$ cat config.mk
export PLATFORM = asap7
export DESIGN_NAME = fp_add_sequencer
export DESIGN_NICKNAME = d
export VERILOG_FILES = /design/src/rtl/fp_add_sequencer.sv
export SDC_FILE = /design/constraint.sdc
export NUM_CORES = 1
export LEC_CHECK = 0
export BUFFER_PORTS_ARGS = -buffer_cell BUFx2_ASAP7_75t_R
export CORE_MARGIN = 1
export CORE_UTILIZATION = 45
export CORNER = TC
export CTS_BUF_LIST = BUFx4_ASAP7_75t_R BUFx8_ASAP7_75t_R
export DETAILED_ROUTE_END_ITERATION = 10
export GPL_TIMING_DRIVEN = 1
export PLACE_DENSITY = 0.63
export RECOVER_POWER = 50
export SYNTH_ARGS = -nofsm -noshare
export SYNTH_HDL_FRONTEND = slang
export SYNTH_SLANG_ARGS = --single-unit
export TNS_END_PERCENT = 50
$ cat constraint.sdc
# times in ps, capacitances in fF
create_clock -name clock -period 740 [get_ports clock]
set_input_delay 222 -clock clock [delete_from_list [all_inputs] [get_ports clock]]
set_output_delay 222 -clock clock [all_outputs]
set_load 2 [all_outputs]
$ cat src/rtl/fp_add_sequencer.sv
// fp_add_sequencer
//   Multi-cycle FP32 adder controller. Takes one operand pair over a
//   valid/ready handshake, then aligns, adds and normalizes it, and holds
//   the truncated sum until the consumer takes it. Only one operation is
//   in flight at a time.
//
// Ports
//   clock         posedge clock for all state
//   reset         synchronous, active-high; aborts any operation in flight
//   in_valid      operand pair valid
//   in_ready      operands accepted this cycle (high only in IDLE)
//   in_a, in_b    IEEE-754 single operands
//   out_valid     result valid, held until out_ready
//   out_ready     consumer accepts the result
//   out_result    a + b, IEEE-754 single, truncated, denormals flushed
//   out_overflow  finite inputs overflowed to infinity
//   busy          high whenever the FSM is not idle
//
// state  | meaning
// -------+--------------------------------------------------------------
// IDLE   | waiting for operands, in_ready high
// ALIGN  | unpack, resolve NaN/inf, order by magnitude, shift small operand
// ADD    | sign-magnitude add/sub, carry fix-up, overflow detect
// NORM   | one left shift per cycle until the hidden bit is set
// DONE   | result presented, waiting for out_ready

module fp_add_sequencer #(
    parameter int EXP_W    = 8,
    parameter int MAN_W    = 23,
    parameter int EXP_BIAS = 127
) (
    input  logic                   clock,
    input  logic                   reset,
    input  logic                   in_valid,
    output logic                   in_ready,
    input  logic [EXP_W+MAN_W:0]   in_a,
    input  logic [EXP_W+MAN_W:0]   in_b,
    output logic                   out_valid,
    input  logic                   out_ready,
    output logic [EXP_W+MAN_W:0]   out_result,
    output logic                   out_overflow,
    output logic                   busy
);

    localparam int W = 1 + EXP_W + MAN_W;
    localparam logic [EXP_W-1:0] SHIFT_LIMIT = EXP_W'(MAN_W + 2);
    localparam logic [EXP_W-1:0] EXP_ONE     = EXP_W'(1);
    localparam logic [W-1:0]     QNAN = {1'b0, {EXP_W{1'b1}}, 1'b1, {(MAN_W-1){1'b0}}};

    if (EXP_BIAS != (1 << (EXP_W - 1)) - 1) begin : g_bias_check
        $error("EXP_BIAS is inconsistent with EXP_W");
    end

    typedef enum logic [2:0] {S_IDLE, S_ALIGN, S_ADD, S_NORM, S_DONE} state_t;
    state_t state, state_next;

    logic [W-1:0]     op_a, op_b;
    logic [MAN_W:0]   big_man, small_man, norm_man;
    logic [EXP_W-1:0] exp_r;
    logic             res_sign, eff_sub;
    logic [W-1:0]     result_q;
    logic             overflow_q;

    // ALIGN-stage decode of the captured operands
    logic [EXP_W-1:0] exp_a, exp_b, exp_diff;
    logic [MAN_W:0]   man_a, man_b, small_shifted;
    logic             sign_a, sign_b, a_big;
    logic             nan_a, nan_b, inf_a, inf_b, special;
    logic [W-1:0]     special_res;

    assign sign_a = op_a[W-1];
    assign sign_b = op_b[W-1];
    assign exp_a  = op_a[W-2:MAN_W];
    assign exp_b  = op_b[W-2:MAN_W];
    // exponent 0 means zero; denormal fractions are dropped here
    assign man_a  = (exp_a == '0) ? '0 : {1'b1, op_a[MAN_W-1:0]};
    assign man_b  = (exp_b == '0) ? '0 : {1'b1, op_b[MAN_W-1:0]};
    assign nan_a  = (exp_a == '1) && (op_a[MAN_W-1:0] != '0);
    assign nan_b  = (exp_b == '1) && (op_b[MAN_W-1:0] != '0);
    assign inf_a  = (exp_a == '1) && (op_a[MAN_W-1:0] == '0);
    assign inf_b  = (exp_b == '1) && (op_b[MAN_W-1:0] == '0);
    assign special = nan_a || nan_b || inf_a || inf_b;

    // magnitude tie keeps A as the big operand
    assign a_big    = {exp_a, man_a} >= {exp_b, man_b};
    assign exp_diff = a_big ? (exp_a - exp_b) : (exp_b - exp_a);
    assign small_shifted = (exp_diff >= SHIFT_LIMIT) ? '0
                         : ((a_big ? man_b : man_a) >> exp_diff);

    always_comb begin
        special_res = op_b;
        if (nan_a || nan_b || (inf_a && inf_b && (sign_a != sign_b)))
            special_res = QNAN;
        else if (inf_a)
            special_res = op_a;
    end

    // ADD / NORM datapath
    logic [MAN_W+1:0] sum;
    logic [EXP_W-1:0] exp_inc, exp_dec;
    logic [MAN_W:0]   norm_shift;

    assign sum        = eff_sub ? ({1'b0, big_man} - {1'b0, small_man})
                                : ({1'b0, big_man} + {1'b0, small_man});
    assign exp_inc    = exp_r + EXP_ONE;
    assign exp_dec    = exp_r - EXP_ONE;
    assign norm_shift = norm_man << 1;

    // state register
    always_ff @(posedge clock) begin
        if (reset) state <= S_IDLE;
        else       state <= state_next;
    end

    // next-state logic
    always_comb begin
        state_next = state;
        case (state)
            S_IDLE:  if (in_valid) state_next = S_ALIGN;
            S_ALIGN: state_next = special ? S_DONE : S_ADD;
            S_ADD: begin
                if (sum == '0 || sum[MAN_W+1] || sum[MAN_W]) state_next = S_DONE;
                else                                         state_next = S_NORM;
            end
            // an exponent of 1 cannot absorb another shift: result flushes to +0
            S_NORM:  if (exp_r <= EXP_ONE || norm_shift[MAN_W]) state_next = S_DONE;
            S_DONE:  if (out_ready) state_next = S_IDLE;
            default: state_next = S_IDLE;
        endcase
    end

    // outputs decoded from state, result fields from registers
    always_comb begin
        in_ready     = (state == S_IDLE);
        out_valid    = (state == S_DONE);
        busy         = (state != S_IDLE);
        out_result   = result_q;
        out_overflow = overflow_q;
    end

    always_ff @(posedge clock) begin
        if (reset) begin
            op_a       <= '0;
            op_b       <= '0;
            big_man    <= '0;
            small_man  <= '0;
            norm_man   <= '0;
            exp_r      <= '0;
            res_sign   <= 1'b0;
            eff_sub    <= 1'b0;
            result_q   <= '0;
            overflow_q <= 1'b0;
        end else begin
            case (state)
                S_IDLE: begin
                    if (in_valid) begin
                        op_a       <= in_a;
                        op_b       <= in_b;
                        overflow_q <= 1'b0;
                    end
                end
                S_ALIGN: begin
                    if (special) result_q <= special_res;
                    exp_r     <= a_big ? exp_a : exp_b;
                    big_man   <= a_big ? man_a : man_b;
                    small_man <= small_shifted;
                    res_sign  <= a_big ? sign_a : sign_b;
                    eff_sub   <= (sign_a != sign_b);
                end
                S_ADD: begin
                    if (sum == '0) begin
                        result_q <= '0;
                    end else if (sum[MAN_W+1]) begin
                        if (exp_inc == '1) begin
                            result_q   <= {res_sign, {EXP_W{1'b1}}, {MAN_W{1'b0}}};
                            overflow_q <= 1'b1;
                        end else begin
                            result_q <= {res_sign, exp_inc, sum[MAN_W:1]};
                        end
                    end else if (sum[MAN_W]) begin
                        result_q <= {res_sign, exp_r, sum[MAN_W-1:0]};
                    end else begin
                        norm_man <= sum[MAN_W:0];
                    end
                end
                S_NORM: begin
                    if (exp_r <= EXP_ONE) begin
                        result_q <= '0;
                    end else begin
                        exp_r    <= exp_dec;
                        norm_man <= norm_shift;
                        if (norm_shift[MAN_W])
                            result_q <= {res_sign, exp_dec, norm_shift[MAN_W-1:0]};
                    end
                end
                default: ;
            endcase
        end
    end

endmodule

$ cat asap7_excerpts/config.mk
# Some lines of asap7/config.mk
# A value set with ?= is a default, which the design's own settings replace.
export DONT_USE_CELLS          = *x1p*_ASAP7* *xp*_ASAP7*
export DONT_USE_CELLS          += SDF* ICG*
export IO_PLACER_H             ?= M4
export IO_PLACER_V             ?= M5
export MIN_ROUTING_LAYER       ?= M2
export MIN_CLK_ROUTING_LAYER   ?= M4
export MAX_ROUTING_LAYER       ?= M7
$ cat asap7_excerpts/tech.lef
# Some lines of asap7/lef/asap7_tech_1x_201209.lef
LAYER M2
  TYPE ROUTING ;
  DIRECTION HORIZONTAL ;
  WIDTH 0.018 ;
  PITCH 0.045 0.036 ;
END M2
LAYER M3
  TYPE ROUTING ;
  DIRECTION VERTICAL ;
  PITCH 0.036 ;
  WIDTH 0.018 ;
END M3
LAYER M4
  TYPE ROUTING ;
  DIRECTION HORIZONTAL ;
  PITCH 0.048 ;
  WIDTH 0.024 ;
END M4
LAYER M5
  TYPE ROUTING ;
  DIRECTION VERTICAL ;
  PITCH 0.048 ;
  WIDTH 0.024 ;
END M5
LAYER M6
  TYPE ROUTING ;
  DIRECTION HORIZONTAL ;
  PITCH 0.064 ;
  WIDTH 0.032 ;
END M6
LAYER M7
  TYPE ROUTING ;
  DIRECTION VERTICAL ;
  PITCH 0.064 ;
  WIDTH 0.032 ;
  TYPE ROUTING ;
  DIRECTION VERTICAL ;
END M7
# Some lines of asap7/lef/asap7sc7p5t_28_R_1x_220121a.lef
SITE asap7sc7p5t
  CLASS CORE ;
  SIZE 0.054 BY 0.270 ;
END asap7sc7p5t
$ cat asap7_excerpts/setRC.tcl
# Some lines of asap7/setRC.tcl
# kohm/um and fF/um, for estimates until the routed wires are extracted.
set_layer_rc -layer M2 -resistance 4.62311E-02 -capacitance 1.84542E-01
set_layer_rc -layer M3 -resistance 3.63251E-02 -capacitance 1.53955E-01
set_layer_rc -layer M4 -resistance 2.03083E-02 -capacitance 1.89434E-01
set_layer_rc -layer M5 -resistance 1.93005E-02 -capacitance 1.71593E-01
set_layer_rc -layer M6 -resistance 1.18619E-02 -capacitance 1.76146E-01
set_layer_rc -layer M7 -resistance 1.25311E-02 -capacitance 1.47030E-01
set_wire_rc -signal -resistance 3.23151E-02 -capacitance 1.73323E-01
set_wire_rc -clock -resistance 5.13971E-02 -capacitance 1.44549E-01
$ cat asap7_excerpts/cells.lib
/* Parts of the Liberty data used for synthesis and timing (excerpt, values as in the source). It
   holds, for a selection of cell families, the type with the most instances after synthesis of run
   1. It also covers part of the worst setup path after layout of run 1. Some of that path's arcs
   have their delay table, in full. Of an arc's conditions, only those that set its delay on the
   path are kept. Units and nominal conditions, the same in each file, are given once. Everything
   else is left out. */
/* asap7/lib/NLDM/asap7sc7p5t_AO_RVT_TT_nldm_211120.lib.gz */
library (asap7sc7p5t_AO_RVT_TT_nldm_211120) {
  delay_model : table_lookup;
  capacitive_load_unit (1,ff);
  leakage_power_unit : "1pW";
  time_unit : "1ps";
  voltage_unit : "1V";
  input_threshold_pct_fall : 50;
  input_threshold_pct_rise : 50;
  nom_temperature : 25;
  nom_voltage : 0.7;
  output_threshold_pct_fall : 50;
  output_threshold_pct_rise : 50;
  slew_lower_threshold_pct_fall : 10;
  slew_lower_threshold_pct_rise : 10;
  slew_upper_threshold_pct_fall : 90;
  slew_upper_threshold_pct_rise : 90;
  operating_conditions (PVT_0P7V_25C) {
    process : 1;
    temperature : 25;
    voltage : 0.7;
  }
  cell (AO21x1_ASAP7_75t_R) {
    area : 0.08748;
    leakage_power () {
      value : 121.333;
    }
    pin (Y) {
      direction : output;
      function : "(A1 * A2) + (B)";
    }
    pin (A1) {
      direction : input;
      capacitance : 0.556025;
      rise_capacitance : 0.556025;
      fall_capacitance : 0.547479;
    }
    pin (A2) {
      direction : input;
      capacitance : 0.57002;
      rise_capacitance : 0.57002;
      fall_capacitance : 0.56961;
    }
    pin (B) {
      direction : input;
      capacitance : 0.570737;
      rise_capacitance : 0.56451;
      fall_capacitance : 0.570737;
    }
  }
}
/* asap7/lib/NLDM/asap7sc7p5t_INVBUF_RVT_TT_nldm_220122.lib.gz */
library (asap7sc7p5t_INVBUF_RVT_TT_nldm_211120) {
  cell (INVx1_ASAP7_75t_R) {
    area : 0.04374;
    leakage_power () {
      value : 51.1588;
    }
    pin (Y) {
      direction : output;
      function : "!A";
    }
    pin (A) {
      direction : input;
      capacitance : 0.619928;
      rise_capacitance : 0.619928;
      fall_capacitance : 0.619647;
    }
  }
}
/* asap7/lib/NLDM/asap7sc7p5t_OA_RVT_TT_nldm_211120.lib.gz */
library (asap7sc7p5t_OA_RVT_TT_nldm_211120) {
  lu_table_template (delay_template_7x7_x1) {
    variable_1 : input_net_transition;
    variable_2 : total_output_net_capacitance;
  }
  cell (OA211x2_ASAP7_75t_R) {
    area : 0.11664;
    leakage_power () {
      value : 158.446;
    }
    pin (Y) {
      direction : output;
      function : "(A1 * B * C) + (A2 * B * C)";
      timing () {
        related_pin : "A1";
        timing_sense : positive_unate;
        timing_type : combinational;
        cell_fall (delay_template_7x7_x1) {
          index_1 ("5, 10, 20, 40, 80, 160, 320");
          index_2 ("1.44, 2.88, 5.76, 11.52, 23.04, 46.08, 92.16");
          values ( \
            "31.6938, 35.6554, 42.0302, 52.7124, 72.2372, 110.007, 185.073", \
            "32.9037, 36.8356, 43.1907, 53.9317, 73.4667, 111.25, 186.32", \
            "35.2463, 39.199, 45.577, 56.3209, 75.8527, 113.639, 188.727", \
            "40.2139, 44.1153, 50.442, 61.1515, 80.6132, 118.37, 193.433", \
            "48.3965, 52.5205, 59.0482, 69.9597, 89.5937, 127.371, 202.461", \
            "60.8467, 65.2466, 72.212, 83.4145, 103.251, 141.152, 216.111", \
            "79.1542, 84.0003, 91.4312, 103.116, 123.28, 161.336, 236.476" \
          );
        }
      }
    }
    pin (A1) {
      direction : input;
      capacitance : 0.488092;
      rise_capacitance : 0.483123;
      fall_capacitance : 0.488092;
    }
    pin (A2) {
      direction : input;
      capacitance : 0.516908;
      rise_capacitance : 0.516651;
      fall_capacitance : 0.516908;
    }
    pin (B) {
      direction : input;
      capacitance : 0.393812;
      rise_capacitance : 0.393812;
      fall_capacitance : 0.387549;
    }
    pin (C) {
      direction : input;
      capacitance : 0.404454;
      rise_capacitance : 0.404454;
      fall_capacitance : 0.395856;
    }
  }
}
/* asap7/lib/NLDM/asap7sc7p5t_SEQ_RVT_TT_nldm_220123.lib */
library (asap7sc7p5t_SEQ_RVT_TT_nldm_220123) {
  lu_table_template (delay_template_7x7) {
    variable_1 : input_net_transition;
    variable_2 : total_output_net_capacitance;
  }
  cell (DFFHQNx1_ASAP7_75t_R) {
    area : 0.2916;
    leakage_power () {
      value : 229.737;
    }
    pin (QN) {
      direction : output;
      function : "IQN";
      timing () {
        related_pin : "CLK";
        timing_sense : non_unate;
        timing_type : rising_edge;
        cell_fall (delay_template_7x7) {
          index_1 ("5, 10, 20, 40, 80, 160, 320");
          index_2 ("0.72, 1.44, 2.88, 5.76, 11.52, 23.04, 46.08");
          values ( \
            "45.3965, 50.6291, 58.9449, 71.3712, 92.0028, 130.155, 205.035", \
            "47.1353, 52.3665, 60.6831, 73.1098, 93.7363, 131.906, 206.78", \
            "50.4067, 55.6394, 63.9543, 76.3841, 97.0178, 135.181, 210.049", \
            "56.0443, 61.2689, 69.5821, 82.014, 102.663, 140.816, 215.688", \
            "63.7522, 69.0054, 77.3232, 89.7627, 110.403, 148.556, 223.446", \
            "74.2208, 79.4393, 87.7537, 100.194, 120.85, 159.017, 233.905", \
            "88.24, 93.4425, 101.744, 114.199, 134.848, 173.039, 247.907" \
          );
        }
      }
    }
    pin (CLK) {
      direction : input;
      capacitance : 0.474736;
      rise_capacitance : 0.474467;
      fall_capacitance : 0.474736;
    }
    pin (D) {
      direction : input;
      capacitance : 0.558822;
      rise_capacitance : 0.558822;
      fall_capacitance : 0.555706;
    }
    ff (IQN,IQNN) {
      clocked_on : "CLK";
      next_state : "!D";
    }
  }
}
/* asap7/lib/NLDM/asap7sc7p5t_SIMPLE_RVT_TT_nldm_211120.lib.gz */
library (asap7sc7p5t_SIMPLE_RVT_TT_nldm_211120) {
  lu_table_template (delay_template_7x7_x1) {
    variable_1 : input_net_transition;
    variable_2 : total_output_net_capacitance;
  }
  cell (NAND2x1_ASAP7_75t_R) {
    area : 0.08748;
    leakage_power () {
      value : 91.2355;
    }
    pin (Y) {
      direction : output;
      function : "(!A) + (!B)";
    }
    pin (A) {
      direction : input;
      capacitance : 0.990183;
      rise_capacitance : 0.990183;
      fall_capacitance : 0.953971;
    }
    pin (B) {
      direction : input;
      capacitance : 0.990331;
      rise_capacitance : 0.988843;
      fall_capacitance : 0.990331;
    }
  }
  cell (XNOR2x2_ASAP7_75t_R) {
    area : 0.16038;
    pin (Y) {
      direction : output;
      function : "(A * B) + (!A * !B)";
      timing () {
        related_pin : "B";
        timing_sense : negative_unate;
        timing_type : combinational;
        when : "!A";
        cell_fall (delay_template_7x7_x1) {
          index_1 ("5, 10, 20, 40, 80, 160, 320");
          index_2 ("1.44, 2.88, 5.76, 11.52, 23.04, 46.08, 92.16");
          values ( \
            "34.1295, 37.7838, 43.7251, 54.0229, 73.1925, 110.789, 185.707", \
            "35.6131, 39.2336, 45.1802, 55.4651, 74.6497, 112.252, 187.178", \
            "38.2382, 41.883, 47.8217, 58.1077, 77.2829, 114.908, 189.825", \
            "42.1618, 45.8018, 51.7357, 62.0223, 81.1895, 118.785, 193.701", \
            "47.7911, 51.4048, 57.3205, 67.564, 86.7248, 124.338, 199.27", \
            "55.7011, 59.3283, 65.2642, 75.5284, 94.6766, 132.29, 207.137", \
            "66.5066, 70.1011, 76.0546, 86.3914, 105.582, 143.169, 218.006" \
          );
        }
      }
    }
    pin (A) {
      direction : input;
      capacitance : 0.972655;
      rise_capacitance : 0.968393;
      fall_capacitance : 0.972655;
    }
    pin (B) {
      direction : input;
      capacitance : 0.940348;
      rise_capacitance : 0.940348;
      fall_capacitance : 0.83577;
    }
  }
}
## Cells and area after synthesis of run 1, for the excerpt's cell types

Cells by type:

| cell type | number | area of all instances (um^2) |
|---|---|---|
| NAND2x1 | 188 | 16.446 |
| OA211x2 | 184 | 21.462 |
| DFFHQNx1 | 181 | 52.780 |
| AO21x1 | 175 | 15.309 |
| INVx1 | 161 | 7.042 |
| XNOR2x2 | 63 | 10.104 |
| types not in the excerpt (43) | 990 | 109.437 |
| all cells | 1942 | 232.580 |

## Worst setup path after layout of run 1, arc by arc

With extracted wires. A load is pins plus wire; the timer also models wire resistance, so a delay can differ from the table's value at that load.

- Kind: register -> register
- Launch clock arrival: 68.6 ps

Arc by arc:

| cell type | timing arc | edges | input wire delay (ps) | slew at the input (ps) | fanout | load capacitance (fF) | arc delay (ps) | arrival at the output (ps) |
|---|---|---|---|---|---|---|---|---|
| DFFHQNx1 | CLK -> QN | rise -> fall | 0.0 | 19.7 | 2 | 2.01 | 58.8 | 127.3 |
| INVx2 | A -> Y | fall -> rise | 0.1 | 29.6 | 2 | 1.88 | 14.2 | 141.7 |
| AND2x4 | B -> Y | rise -> rise | 0.2 | 16.2 | 2 | 1.72 | 20.7 | 162.5 |
| XNOR2x2 | B -> Y | rise -> fall | 0.1 | 9.3 | 1 | 2.20 | 37.2 | 199.9 |
| FAx1 | B -> CON | fall -> rise | 0.2 | 14.9 | 1 | 0.91 | 25.1 | 225.2 |
| INVx1 | A -> Y | rise -> fall | 0.1 | 43.5 | 1 | 1.79 | 19.9 | 245.2 |
| FAx1 | CI -> CON | fall -> rise | 0.2 | 22.8 | 1 | 0.85 | 25.0 | 270.5 |
| INVx1 | A -> Y | rise -> fall | 0.1 | 42.5 | 1 | 1.68 | 19.3 | 289.8 |
| FAx1 | CI -> CON | fall -> rise | 0.1 | 21.7 | 3 | 2.92 | 41.2 | 331.2 |
| NOR2x1 | B -> Y | rise -> fall | 0.2 | 72.1 | 1 | 1.12 | 22.2 | 353.6 |
| AO31x2 | B -> Y | fall -> fall | 0.1 | 23.4 | 2 | 1.59 | 25.7 | 379.4 |
| AO211x2 | A2 -> Y | fall -> fall | 0.1 | 10.1 | 1 | 1.11 | 24.4 | 404.0 |
| AOI22x1 | B1 -> Y | fall -> rise | 0.1 | 9.4 | 3 | 2.08 | 19.1 | 423.1 |
| AOI211x1 | A1 -> Y | rise -> fall | 0.2 | 37.6 | 4 | 3.65 | 39.1 | 462.4 |
| OA31x2 | A3 -> Y | fall -> fall | 0.4 | 58.6 | 3 | 2.60 | 38.9 | 501.7 |
| OR5x1 | E -> Y | fall -> fall | 0.2 | 17.6 | 2 | 1.22 | 51.1 | 553.0 |
| AO32x1 | A2 -> Y | fall -> fall | 0.1 | 19.9 | 1 | 0.68 | 31.6 | 584.8 |
| OR5x1 | E -> Y | fall -> fall | 0.1 | 11.5 | 2 | 3.24 | 59.8 | 644.6 |
| OA31x2 | A3 -> Y | fall -> fall | 0.8 | 35.1 | 2 | 1.57 | 31.9 | 677.3 |
| AO21x2 | A2 -> Y | fall -> fall | 0.2 | 19.4 | 6 | 7.29 | 39.2 | 716.7 |
| BUFx3 | A -> Y | fall -> fall | 0.8 | 32.3 | 2 | 2.33 | 27.1 | 744.6 |
| BUFx2 | A -> Y | fall -> fall | 0.4 | 11.0 | 5 | 3.45 | 24.5 | 769.4 |
| OA211x2 | A1 -> Y | fall -> fall | 0.3 | 16.7 | 1 | 0.62 | 32.2 | 802.0 |

- Arrival: 802.0 ps
- Data required time: 804.2 ps
- Slack: 2.2 ps

==> results of run 1 <==
## routing by layer
layer / GRT usage / vias up / wire length, µm
M7: 0 / - / 0
M6: 0 / 0 / 0
M2: 0.2906 / 10611 / 2478
M1: - / 7125 / -
M3: 0.2421 / 1341 / 3095
M4: 0.03772 / 147 / 671
M5: 0.02499 / 0 / 156
## metrics by stage
stage,worst slack (ps),area (µm²),hold slack (ps),std cells,setup TNS (ps)
floorplan,0.4983,232.7,59.82,1942,0
global placement,13.49,237.6,63.55,2102,0
detailed placement,-0.9692,237.6,63.00,2102,-1.819
CTS,2.034,243.6,62.89,2134,0
global route,-14.21,244.2,66.30,2140,-395.8
finish,2.178,244.2,63.84,2140,0
## worst paths after layout
check / from / end / depth (start not counted)
setup / recovery: small_man[0]$_SDFFE_PP0P_ / out_result[3]$_SDFFE_PP0P_ / 22
hold reg to reg: res_sign$_SDFFE_PP0P_ / res_sign$_SDFFE_PP0P_ / 1
setup reg to reg: small_man[0]$_SDFFE_PP0P_ / out_result[3]$_SDFFE_PP0P_ / 22
hold / removal: res_sign$_SDFFE_PP0P_ / res_sign$_SDFFE_PP0P_ / 1
## critical path, cell delays in order (launching register included)
cell,delay (ps)
DFFHQNx1,59
INVx2,14
AND2x4,21
XNOR2x2,37
FAx1,25
INVx1,20
FAx1,25
INVx1,19
FAx1,41
NOR2x1,22
AO31x2,26
AO211x2,24
AOI22x1,19
AOI211x1,39
OA31x2,39
OR5x1,51
AO32x1,32
OR5x1,60
OA31x2,32
AO21x2,39
BUFx3,27
BUFx2,24
OA211x2,32
## flip-flops by register name, summed over array words and instances, names as in the netlist, 3 cells and up
| signal | count |
|---|---|
| small_man | 24 |
| state | 3 |
| norm_man | 23 |
| big_man | 24 |
| op_b | 32 |
| op_a | 32 |
| out_result | 32 |
| exp_r | 8 |
## synth_stat cells (13+ instances only)
cell type,number
OA21x2,72
NOR2x1,49
AND2x2,87
OA211x2,184
AND3x1,90
INVx1,161
AO21x1,175
AND4x1,50
AO222x2,25
BUFx2,146
OR3x1,51
XNOR2x2,63
AOI211x1,38
AOI21x1,44
OR4x1,30
OR2x2,45
NAND2x1,188
OAI21x1,32
AO221x1,20
AO22x1,13
AO31x2,13
MAJx2,13
OAI22x1,15
XOR2x2,27
DFFHQNx1,181
AO32x1,24
## cell type report
cell class	instances	area, µm²
Clock buffer	20	3.426
Clock inverter	12	2.581
Fill cell	2601	264.1
Inverter	161	7.100
Multi-Input combinational cell	1434	159.7
Sequential cell	181	52.78
Tap cell	166	4.841
Timing Repair Buffer	166	13.78
## logic make-up (layout without fill, tap and decap cells)
logic type               Yosys count  count (layout)  synth area share
adder cells (fa/ha/maj)           16              16          0.009967
flip-flops                       181             181            0.2269
buffers and inverters            327             359           0.08695
AND/OR/NAND/NOR                  628             628            0.2498
AO/OA/AOI/OAI                    700             700            0.3643
XOR/XNOR                          90              90           0.06206
## timing repair
action                     CTS  global route
setup endpoints to repair    2            43
pin swaps                    2             1
gates resized for setup      0             4
setup buffers                0             3
cloned                       0             3
==> results.ini, run 1 <==
[grt]
gr-total-overflow = 0
grt_pass1_wl_mm = 9.437
grt_pass1_vias = 16376
grt_max_degree = 84
gr-usage-all-layers = 0.1224

[floorplanning]
die_w_um = 24.73
initial_utilization = 0.4576
core_um2 = 508.3
top_level_ports = 104
rows = 83
fp.dieH_um = 24.73
dieArea_um2 = 611.8

[finish]
mostFrequentLayoutCell = NAND2x1
n_antenna_cell = 0
area.growth.synth_to_final_pct = 4.984
mostFrequentLayoutCells = NAND2x1, OA211x2, DFFHQNx1, AO21x1, INVx1
drive_above_1_share = 0.3891
fin_nets = 2032
final_util = 0.4804

[setup_path]
cp_max_fo = 6
rrSetupSlack_ps = 2
cp-start-kind = register
crit_required_ps = 804
cp_data_arrival_time_ps = 802
crit_path_end_kind = register
crit_type = register to register

[timing]
worstMarginPinSlew_ps = 355.6
fin_crit_sh = 0.9971
fin_crit_ps = 737.8
fmax_mhz = 1355
hold_violations = 0
slew_viol_final = 84
rsz0062_at_grt = yes
relSlewSlack = -0.1113
finalSetupViolations = 0
fin_skew_ps = 6.885

[logic_synthesis]
synth_flop_cell = DFFHQNx1
ys_top_cells_by_area = DFFHQNx1, OA211x2, NAND2x1
ys_seq_elements = 181
yosysTopAreaCellShare = 0.2269
ys_seq_area_frac = 0.2269
syn_nets = 2013
syn_inst = 1942
synth_warnings = 1
async_flop_share = 0
syn-cell-area_um2 = 232.6
synth_area_leader_cell = DFFHQNx1
avgSynthCellArea_um2 = 0.1198
synthDistinctLibCells = 49

[routing]
firstDrtPassIters = 4
ant_nets = 0
avgRoutedWirePerCell_um = 2.991
viasPerCell = 8.983
via_count = 19224
drt-initial-drc-count = 672
routed_wl_mm = 6.401
drc_errors = 0

[clock_tree]
h-tree-depth = 4
cts-buffers-inserted = 17
clk_latency_ps = 72
cts_tree = built
hold_buffers = 0
root_buffer = BUFx8
clockBufferDepth = 2
clk_pin_slew_ps = 21
cts.sinks = 181

[job]
drv_cap = 0

[run_status]
failed_checks = slew limit
status = complete, but fails checks

[placement]
dp_hpwl_mm = 4.891
place.gp.congestion = 0.6219
port_buffers = 103

[min_path]
hold_class = register to register

Power of run 1 is left out: the tool's default activity adds up to more than one toggle a clock period on the data nets, which glitch-free logic cannot reach.
==> inputs of run 2 (changes only) <==
- ABC_AREA: default -> 1
- RECOVER_POWER: 50 -> default
==> run 2 against run 1 <==
Against the previous run:
- critical path depth down 1
- non-clock buffer count up 4
- first-iteration DRC count down 42%
- setup slack better by 27 ps
- worst hold slack worse by 11 ps
- synthesized cell count up 18%
- the flow now finishes without violations
- die area up 8.7%
- final cell count up 18%
==> results.ini, run 2 <==
[run_status]
status = finished, final reports clean  ; was complete, but fails checks

[clock_tree]
hold_buffers = 0  ; unchanged
cts-buffers-inserted = 17  ; unchanged
clk_latency_ps = 72  ; about the same
cts.sinks = 181  ; unchanged
h-tree-depth = 4  ; unchanged
clockBufferDepth = 2  ; unchanged
root_buffer = BUFx8  ; unchanged
clk_pin_slew_ps = 20  ; was 21 ps
cts_tree = built  ; unchanged

[min_path]
hold_class = register to register  ; unchanged
min_to = norm_man[12]$_SDFFE_PP0P_  ; was res_sign$_SDFFE_PP0P_
holdPathStages = 1  ; unchanged
hold_path.startpoint = norm_man[12]$_SDFFE_PP0P_  ; was res_sign$_SDFFE_PP0P_

[finish]
n_antenna_cell = 0  ; unchanged
mostFrequentLayoutCell = NAND2x1  ; unchanged
area.growth.synth_to_final_pct = 5.304  ; was 4.984%
fin_nets = 2405  ; was 2032
mostFrequentLayoutCells = NAND2x1, INVx1, AOI21x1, OAI21x1, AO21x1  ; was NAND2x1, OA211x2, DFFHQNx1, AO21x1, INVx1
drive_above_1_share = 0.2041  ; was 0.3891

[setup_path]
reg2regPathDepth = 21  ; was 22
crit_type = register to register  ; unchanged
r2r_start = op_b[25]$_SDFFE_PP0P_  ; was small_man[0]$_SDFFE_PP0P_
cp_data_arrival_time_ps = 773  ; was 802 ps
cp_top_family = simple AND/OR/NAND/NOR gates  ; was compound AO/OA/AOI/OAI gates
crit_path_end_kind = register  ; unchanged
crit_chain = NAND2x1 -> NOR2x2 -> AND2x2 -> NOR2x1 -> XNOR2x2 -> NOR3x1 -> NAND3x1 -> AOI21x1 -> NOR2x2 -> BUFx3 -> AOI21x1 -> NAND2x1 -> OAI21x1 -> BUFx3 -> OAI21x1 -> AOI21x1 -> NOR2x1 -> NAND3x1 -> NOR2x1 -> AO21x1 -> AND2x2  ; was INVx2 -> AND2x4 -> XNOR2x2 -> FAx1 -> INVx1 -> FAx1 -> INVx1 -> FAx1 -> NOR2x1 -> AO31x2 -> AO211x2 -> AOI22x1 -> AOI211x1 -> OA31x2 -> OR5x1 -> AO32x1 -> OR5x1 -> OA31x2 -> AO21x2 -> BUFx3 -> BUFx2 -> OA211x2
crit_buf_inv = 2  ; was 5
regToRegEndpoint = small_man[21]$_SDFFE_PP0P_  ; was out_result[3]$_SDFFE_PP0P_
rrSetupSlack_ps = 29  ; was 2 ps
cp_max_fo = 19  ; was 6
cp-start-kind = register  ; unchanged
crit_slowest_cell = DFFHQNx1  ; was OR5x1
slowest_delay_ps = 60  ; about the same
crit_required_ps = 802  ; was 804 ps
cp-startpoint = op_b[25]$_SDFFE_PP0P_  ; was small_man[0]$_SDFFE_PP0P_

[placement]
place.gp.congestion = 0.6175  ; was 0.6219
port_buffers = 103  ; unchanged
dp_hpwl_mm = 5.111  ; was 4.891 mm

[floorplanning]
die_w_um = 25.78  ; was 24.73 µm
rows = 87  ; was 83
dieArea_um2 = 664.7  ; was 611.8 µm²
initial_utilization = 0.4571  ; was 0.4576
fp.dieH_um = 25.78  ; was 24.73 µm
core_um2 = 556.9  ; was 508.3 µm²
top_level_ports = 104  ; unchanged

[logic_synthesis]
syn_nets = 2355  ; was 2013
avgSynthCellArea_um2 = 0.1114  ; was 0.1198 µm²
yosysMostFrequentCell = NAND2x1  ; unchanged
ys_seq_area_frac = 0.2074  ; was 0.2269
synth_area_leader_cell = DFFHQNx1  ; unchanged
syn_inst = 2284  ; was 1942
ys_top_cells_by_area = DFFHQNx1, AOI21x1, OAI21x1  ; was DFFHQNx1, OA211x2, NAND2x1
synthTopCellsByCount = NAND2x1, INVx1, AOI21x1, OAI21x1, AO21x1  ; was NAND2x1, OA211x2, DFFHQNx1, AO21x1, INVx1
ys_seq_elements = 181  ; unchanged
synthDistinctLibCells = 37  ; was 49
async_flop_share = 0  ; unchanged
synth_warnings = 1  ; unchanged
yosysTopAreaCellShare = 0.2074  ; was 0.2269
syn-cell-area_um2 = 254.5  ; was 232.6 µm²
synth_flop_cell = DFFHQNx1  ; unchanged

[timing]
finalSetupViolations = 0  ; unchanged
fin_crit_sh = 0.9610  ; was 0.9971
slew_viol_final = 0  ; was 84
tns_ps = 0  ; unchanged
fmax_mhz = 1406  ; was 1355 MHz
worstMarginPinSlew_ps = 217.0  ; was 355.6 ps
fin_skew_ps = 8.743  ; was 6.885 ps
relSlewSlack = 0.3218  ; was -0.1113
hold_violations = 0  ; unchanged
rsz0062_at_grt = no  ; was yes
fin_crit_ps = 711.1  ; was 737.8 ps

[routing]
firstDrtPassIters = 4  ; unchanged
wl_m2_mm = 2.601  ; was 2.478 mm
top_layer = M5  ; unchanged
wl_m4_um = 541  ; was 671 µm
routed_wl_mm = 6.331  ; was 6.401 mm
viasPerCell = 7.962  ; was 8.983
drt-initial-drc-count = 392  ; was 672
ant_nets = 0  ; unchanged
via_count = 20072  ; was 19224
avgRoutedWirePerCell_um = 2.511  ; was 2.991 µm
m3_length_mm = 3.037  ; was 3.095 mm
drc_errors = 0  ; unchanged

[grt]
grt_max_degree = 86  ; was 84
grt_pass1_wl_mm = 9.705  ; was 9.437 mm
gr-total-overflow = 0  ; unchanged
grt_pass1_vias = 17895  ; was 16376
gr-usage-all-layers = 0.1140  ; was 0.1224

[job]
drv_cap = 0  ; unchanged

run 2: cell types whose count changed after synthesis, sizes merged, moves of 42 or more:
| cell | delta |
|---|---|
| OAI21 | +210 |
| OR2 | -42 |
| OA211 | -117 |
| AOI21 | +212 |
| XNOR2 | -46 |
| NAND2 | +114 |
| NOR2 | +153 |
| INV | +112 |
run 2: cells by family after synthesis:
| group | count (synthesis) | share of synthesized area |
|---|---|---|
| AOI/OAI and AO/OA | 897 | 0.3884 |
| xor gates and xnor gates | 70 | 0.04411 |
| adders and majority gates | 8 | 0.004984 |
| DFF | 181 | 0.2074 |
| buffers and inverters | 412 | 0.08850 |
| and+or+nand+nor | 716 | 0.2666 |
run 2: area by class of cell:
class,count,area [µm²]
Tap cell,174,5.074
Clock buffer,19,3.251
Timing Repair Buffer,170,14.20
Multi-Input combinational cell,1691,179.2
Sequential cell,181,52.79
Clock inverter,13,1.414
Inverter,273,12.06
Fill cell,2981,288.8
run 2: per-stage QoR:
stage / hold slack [ps] / cell area, µm² / setup slack (ps) / util / instances
CTS: 53.24 / 267.4 / 15.20 / 0.4802 / 2517
global placement: 52.38 / 262.7 / 24.71 / 0.4718 / 2485
detailed placement: 52.90 / 262.7 / 16.67 / 0.4718 / 2485
global route: 54.62 / 268.0 / 2.292 / 0.4813 / 2521
floorplan: 50.71 / 254.5 / 79.25 / - / 2284
finish: 53.02 / 268.0 / 28.88 / 0.4813 / 2521
run 2: metal layers:
layer | up-vias | GRT usage
M7 | - | 0
M6 | 0 | 0
M5 | 0 | 0.02435
M4 | 121 | 0.02645
M3 | 1035 | 0.2235
M2 | 11127 | 0.2795
M1 | 7789 | -
run 2: repair_timing:
| action | in CTS | in global routing |
|---|---|---|
| setup buffers | 0 | 4 |
| resized for setup | 0 | 9 |
| endpoints found under the setup margin | 0 | 41 |
run 2: how the worst max path moves through the flow:
| stage | to | slack [ps] | cells past startpoint |
|---|---|---|---|
| after CTS | out_result[31]$_SDFFE_PP0P_ | 15 | 27 |
| final | small_man[21]$_SDFFE_PP0P_ | 29 | 21 |
| after global placement | state[1]$_SDFFE_PP0P_ | 25 | 25 |
| after global routing | small_man[11]$_SDFFE_PP0P_ | 2 | 25 |
| after detailed placement | out_result[31]$_SDFFE_PP0P_ | 17 | 27 |
| after floorplan | out_result[25]$_SDFFE_PP0P_ | 79 | 27 |
Power of run 2 is left out for the same reason.
==> inputs of run 3 (changes only) <==
==> constraint.sdc (replaced) <==
# times in ps, capacitances in fF
create_clock -name clock -period 740 [get_ports clock]
set_input_delay 0 -clock clock [delete_from_list [all_inputs] [get_ports clock]]
set_output_delay 0 -clock clock [all_outputs]
set_load 2 [all_outputs]
==> run 3 against run 2 <==
Against the previous run:
- non-clock buffer count up 185
- maximum frequency up 0.36%
- highest routed layer unchanged
- critical path type unchanged
- final cell count up 7.3%
- sequential share of layout area down 0.95 points
==> results.ini, run 3 (synthesis results as in run 2) <==
[run_status]
status = finished, final reports clean  ; unchanged

[clock_tree]
clockBufferDepth = 2  ; unchanged
clk_latency_ps = 71  ; was 72 ps
h-tree-depth = 4  ; unchanged
root_buffer = BUFx8  ; unchanged
cts.sinks = 181  ; unchanged
cts-buffers-inserted = 17  ; unchanged
cts_tree = built  ; unchanged
clk_pin_slew_ps = 21  ; was 20 ps

[floorplanning]
dieArea_um2 = 664.7  ; unchanged
initial_utilization = 0.4571  ; unchanged
core_um2 = 556.9  ; unchanged
top_level_ports = 104  ; unchanged
rows = 87  ; unchanged
die_w_um = 25.78  ; unchanged
fp.dieH_um = 25.78  ; unchanged

[setup_path]
crit_path_end_kind = register  ; unchanged
reg2regPathDepth = 21  ; unchanged
crit_chain = NAND2x1 -> NOR2x2 -> AND2x2 -> NOR2x1 -> XNOR2x2 -> NOR3x1 -> NAND3x1 -> AOI21x1 -> NOR2x2 -> INVx3 -> NAND2x1 -> NAND2x1 -> OAI21x1 -> BUFx3 -> OAI21x1 -> AOI21x1 -> OAI21x1 -> NAND3x1 -> AOI21x1 -> NAND2x1 -> AOI21x1  ; was NAND2x1 -> NOR2x2 -> AND2x2 -> NOR2x1 -> XNOR2x2 -> NOR3x1 -> NAND3x1 -> AOI21x1 -> NOR2x2 -> BUFx3 -> AOI21x1 -> NAND2x1 -> OAI21x1 -> BUFx3 -> OAI21x1 -> AOI21x1 -> NOR2x1 -> NAND3x1 -> NOR2x1 -> AO21x1 -> AND2x2
crit_required_ps = 789  ; was 802 ps
slowest_delay_ps = 72  ; was 60 ps
cp-start-kind = register  ; unchanged
cp_top_family = simple AND/OR/NAND/NOR gates  ; unchanged
crit_buf_inv = 2  ; unchanged
cp_data_arrival_time_ps = 758  ; was 773 ps
crit_type = register to register  ; unchanged
crit_slowest_cell = DFFHQNx1  ; unchanged
cp_max_fo = 19  ; unchanged
cp.depth = 21  ; unchanged

[finish]
nFillCells = 2990  ; was 2981
register_area_um2 = 52.78  ; was 52.79 µm²
area.growth.synth_to_final_pct = 10.63  ; was 5.304%
fin_area_um2 = 281.6  ; was 268.0 µm²
multi_input_area_um2 = 179.2  ; unchanged
n_antenna_cell = 0  ; unchanged
mostFrequentLayoutCell = BUFx2  ; was NAND2x1
drive_above_1_share = 0.2618  ; was 0.2041
mostFrequentLayoutCells = BUFx2, NAND2x1, INVx1, AOI21x1, OAI21x1  ; was NAND2x1, INVx1, AOI21x1, OAI21x1, AO21x1
fin_nets = 2590  ; was 2405
final_cells = 2706  ; was 2521

[routing]
viasPerCell = 7.635  ; was 7.962
avgRoutedWirePerCell_um = 2.390  ; was 2.511 µm
ant_nets = 0  ; unchanged
drt-initial-drc-count = 446  ; was 392
via_count = 20659  ; was 20072
firstDrtPassIters = 4  ; unchanged
routed_wl_mm = 6.466  ; was 6.331 mm
drc_errors = 0  ; unchanged

[timing]
relSlewSlack = 0.3112  ; was 0.3218
finalSetupViolations = 0  ; unchanged
rsz0062_at_grt = no  ; unchanged
worstMarginPinSlew_ps = 220.4  ; was 217.0 ps
fin_crit_ps = 708.6  ; was 711.1 ps
fin_skew_ps = 8.144  ; was 8.743 ps
tns_ps = 0  ; unchanged
slew_viol_final = 0  ; unchanged
hold_violations = 0  ; unchanged
fin_crit_sh = 0.9575  ; was 0.9610
fmax_mhz = 1411  ; was 1406 MHz

[placement]
port_buffers = 103  ; unchanged
place_area_um2 = 261.6  ; was 262.7 µm²
dp_cells = 2474  ; was 2485
place.gp.congestion = 0.6108  ; was 0.6175
dp_hpwl_mm = 5.093  ; was 5.111 mm

[grt]
gr-usage-all-layers = 0.1166  ; was 0.1140
grt_max_degree = 99  ; was 86
gr-total-overflow = 0  ; unchanged
grt_pass1_wl_mm = 9.977  ; was 9.705 mm
grt_pass1_vias = 18802  ; was 17895

[min_path]
holdPathStages = 6  ; was 1
hold_class = input port to register  ; was register to register

[job]
drv_cap = 0  ; unchanged

==> run 3: cell count changes in the layout (fill, tap and decap cells not counted), moves of 2 or more <==
| cell | before | now |
|---|---|---|
| BUFx2 | 102 | 300 |
| INVx4 | 5 | 2 |
| BUFx3 | 58 | 48 |
| CKINVDCx6p67 | 0 | 2 |
| INVx6 | 1 | 5 |
==> run 3: worst paths after layout <==
| path | startpoint | to | slack, ps |
|---|---|---|---|
| min reg2reg | norm_man[1]$_SDFFE_PP0P_ | norm_man[1]$_SDFFE_PP0P_ | 53 |
| max | op_b[26]$_SDFFE_PP0P_ | small_man[1]$_SDFFE_PP0P_ | 31 |
| max reg2reg | op_b[26]$_SDFFE_PP0P_ | small_man[1]$_SDFFE_PP0P_ | 31 |
| min | out_ready | state[2]$_SDFFE_PP0P_ | 10 |
==> run 3: area by class of cell <==
class / instances / share of cell area
Clock buffer: 17 / 0.01056
Timing Repair Buffer: 355 / 0.09641
Clock inverter: 15 / 0.008233
Inverter: 273 / 0.04282
Sequential cell: 181 / 0.1874
Tap cell: 174 / 0.01802
Multi-Input combinational cell: 1691 / 0.6365
==> run 3: tightest hold or removal path, cell delays in order <==
cell and delay (ps):
BUFx2 13, BUFx2 16, BUFx2 16, INVx1 6
AND2x2 19, OA21x2 23
==> run 3: metal layers <==
layer  up-vias  track usage  wire (µm)
M3        1030       0.2398       3244
M1        8159            -          -
M5           0      0.02117        124
M7           -            0          0
M4         111      0.02738        544
M2       11359       0.2759       2552
M6           0            0          0
==> run 3: stage by stage <==
| step | hold slack (ps) | utilization | setup slack [ps] |
|---|---|---|---|
| 5_1_grt | 3.785 | 0.5057 | 0.6761 |
| 4_1_cts | 3.102 | 0.5052 | 12.62 |
| 6_report | 9.828 | 0.5057 | 31.44 |
| 2_1_floorplan | 19.40 | - | 79.25 |
| 3_3_place_gp | 35.62 | 0.4698 | 19.90 |
| 3_5_place_dp | 35.90 | 0.4698 | 13.89 |
==> run 3: repair_timing <==
action,CTS,global route
setup buffers,0,2
hold buffers,198,0
endpoints found under the hold margin,104,0
gates resized for setup,0,5
endpoints found under the setup margin,0,48
Power of run 3 is left out for the same reason.
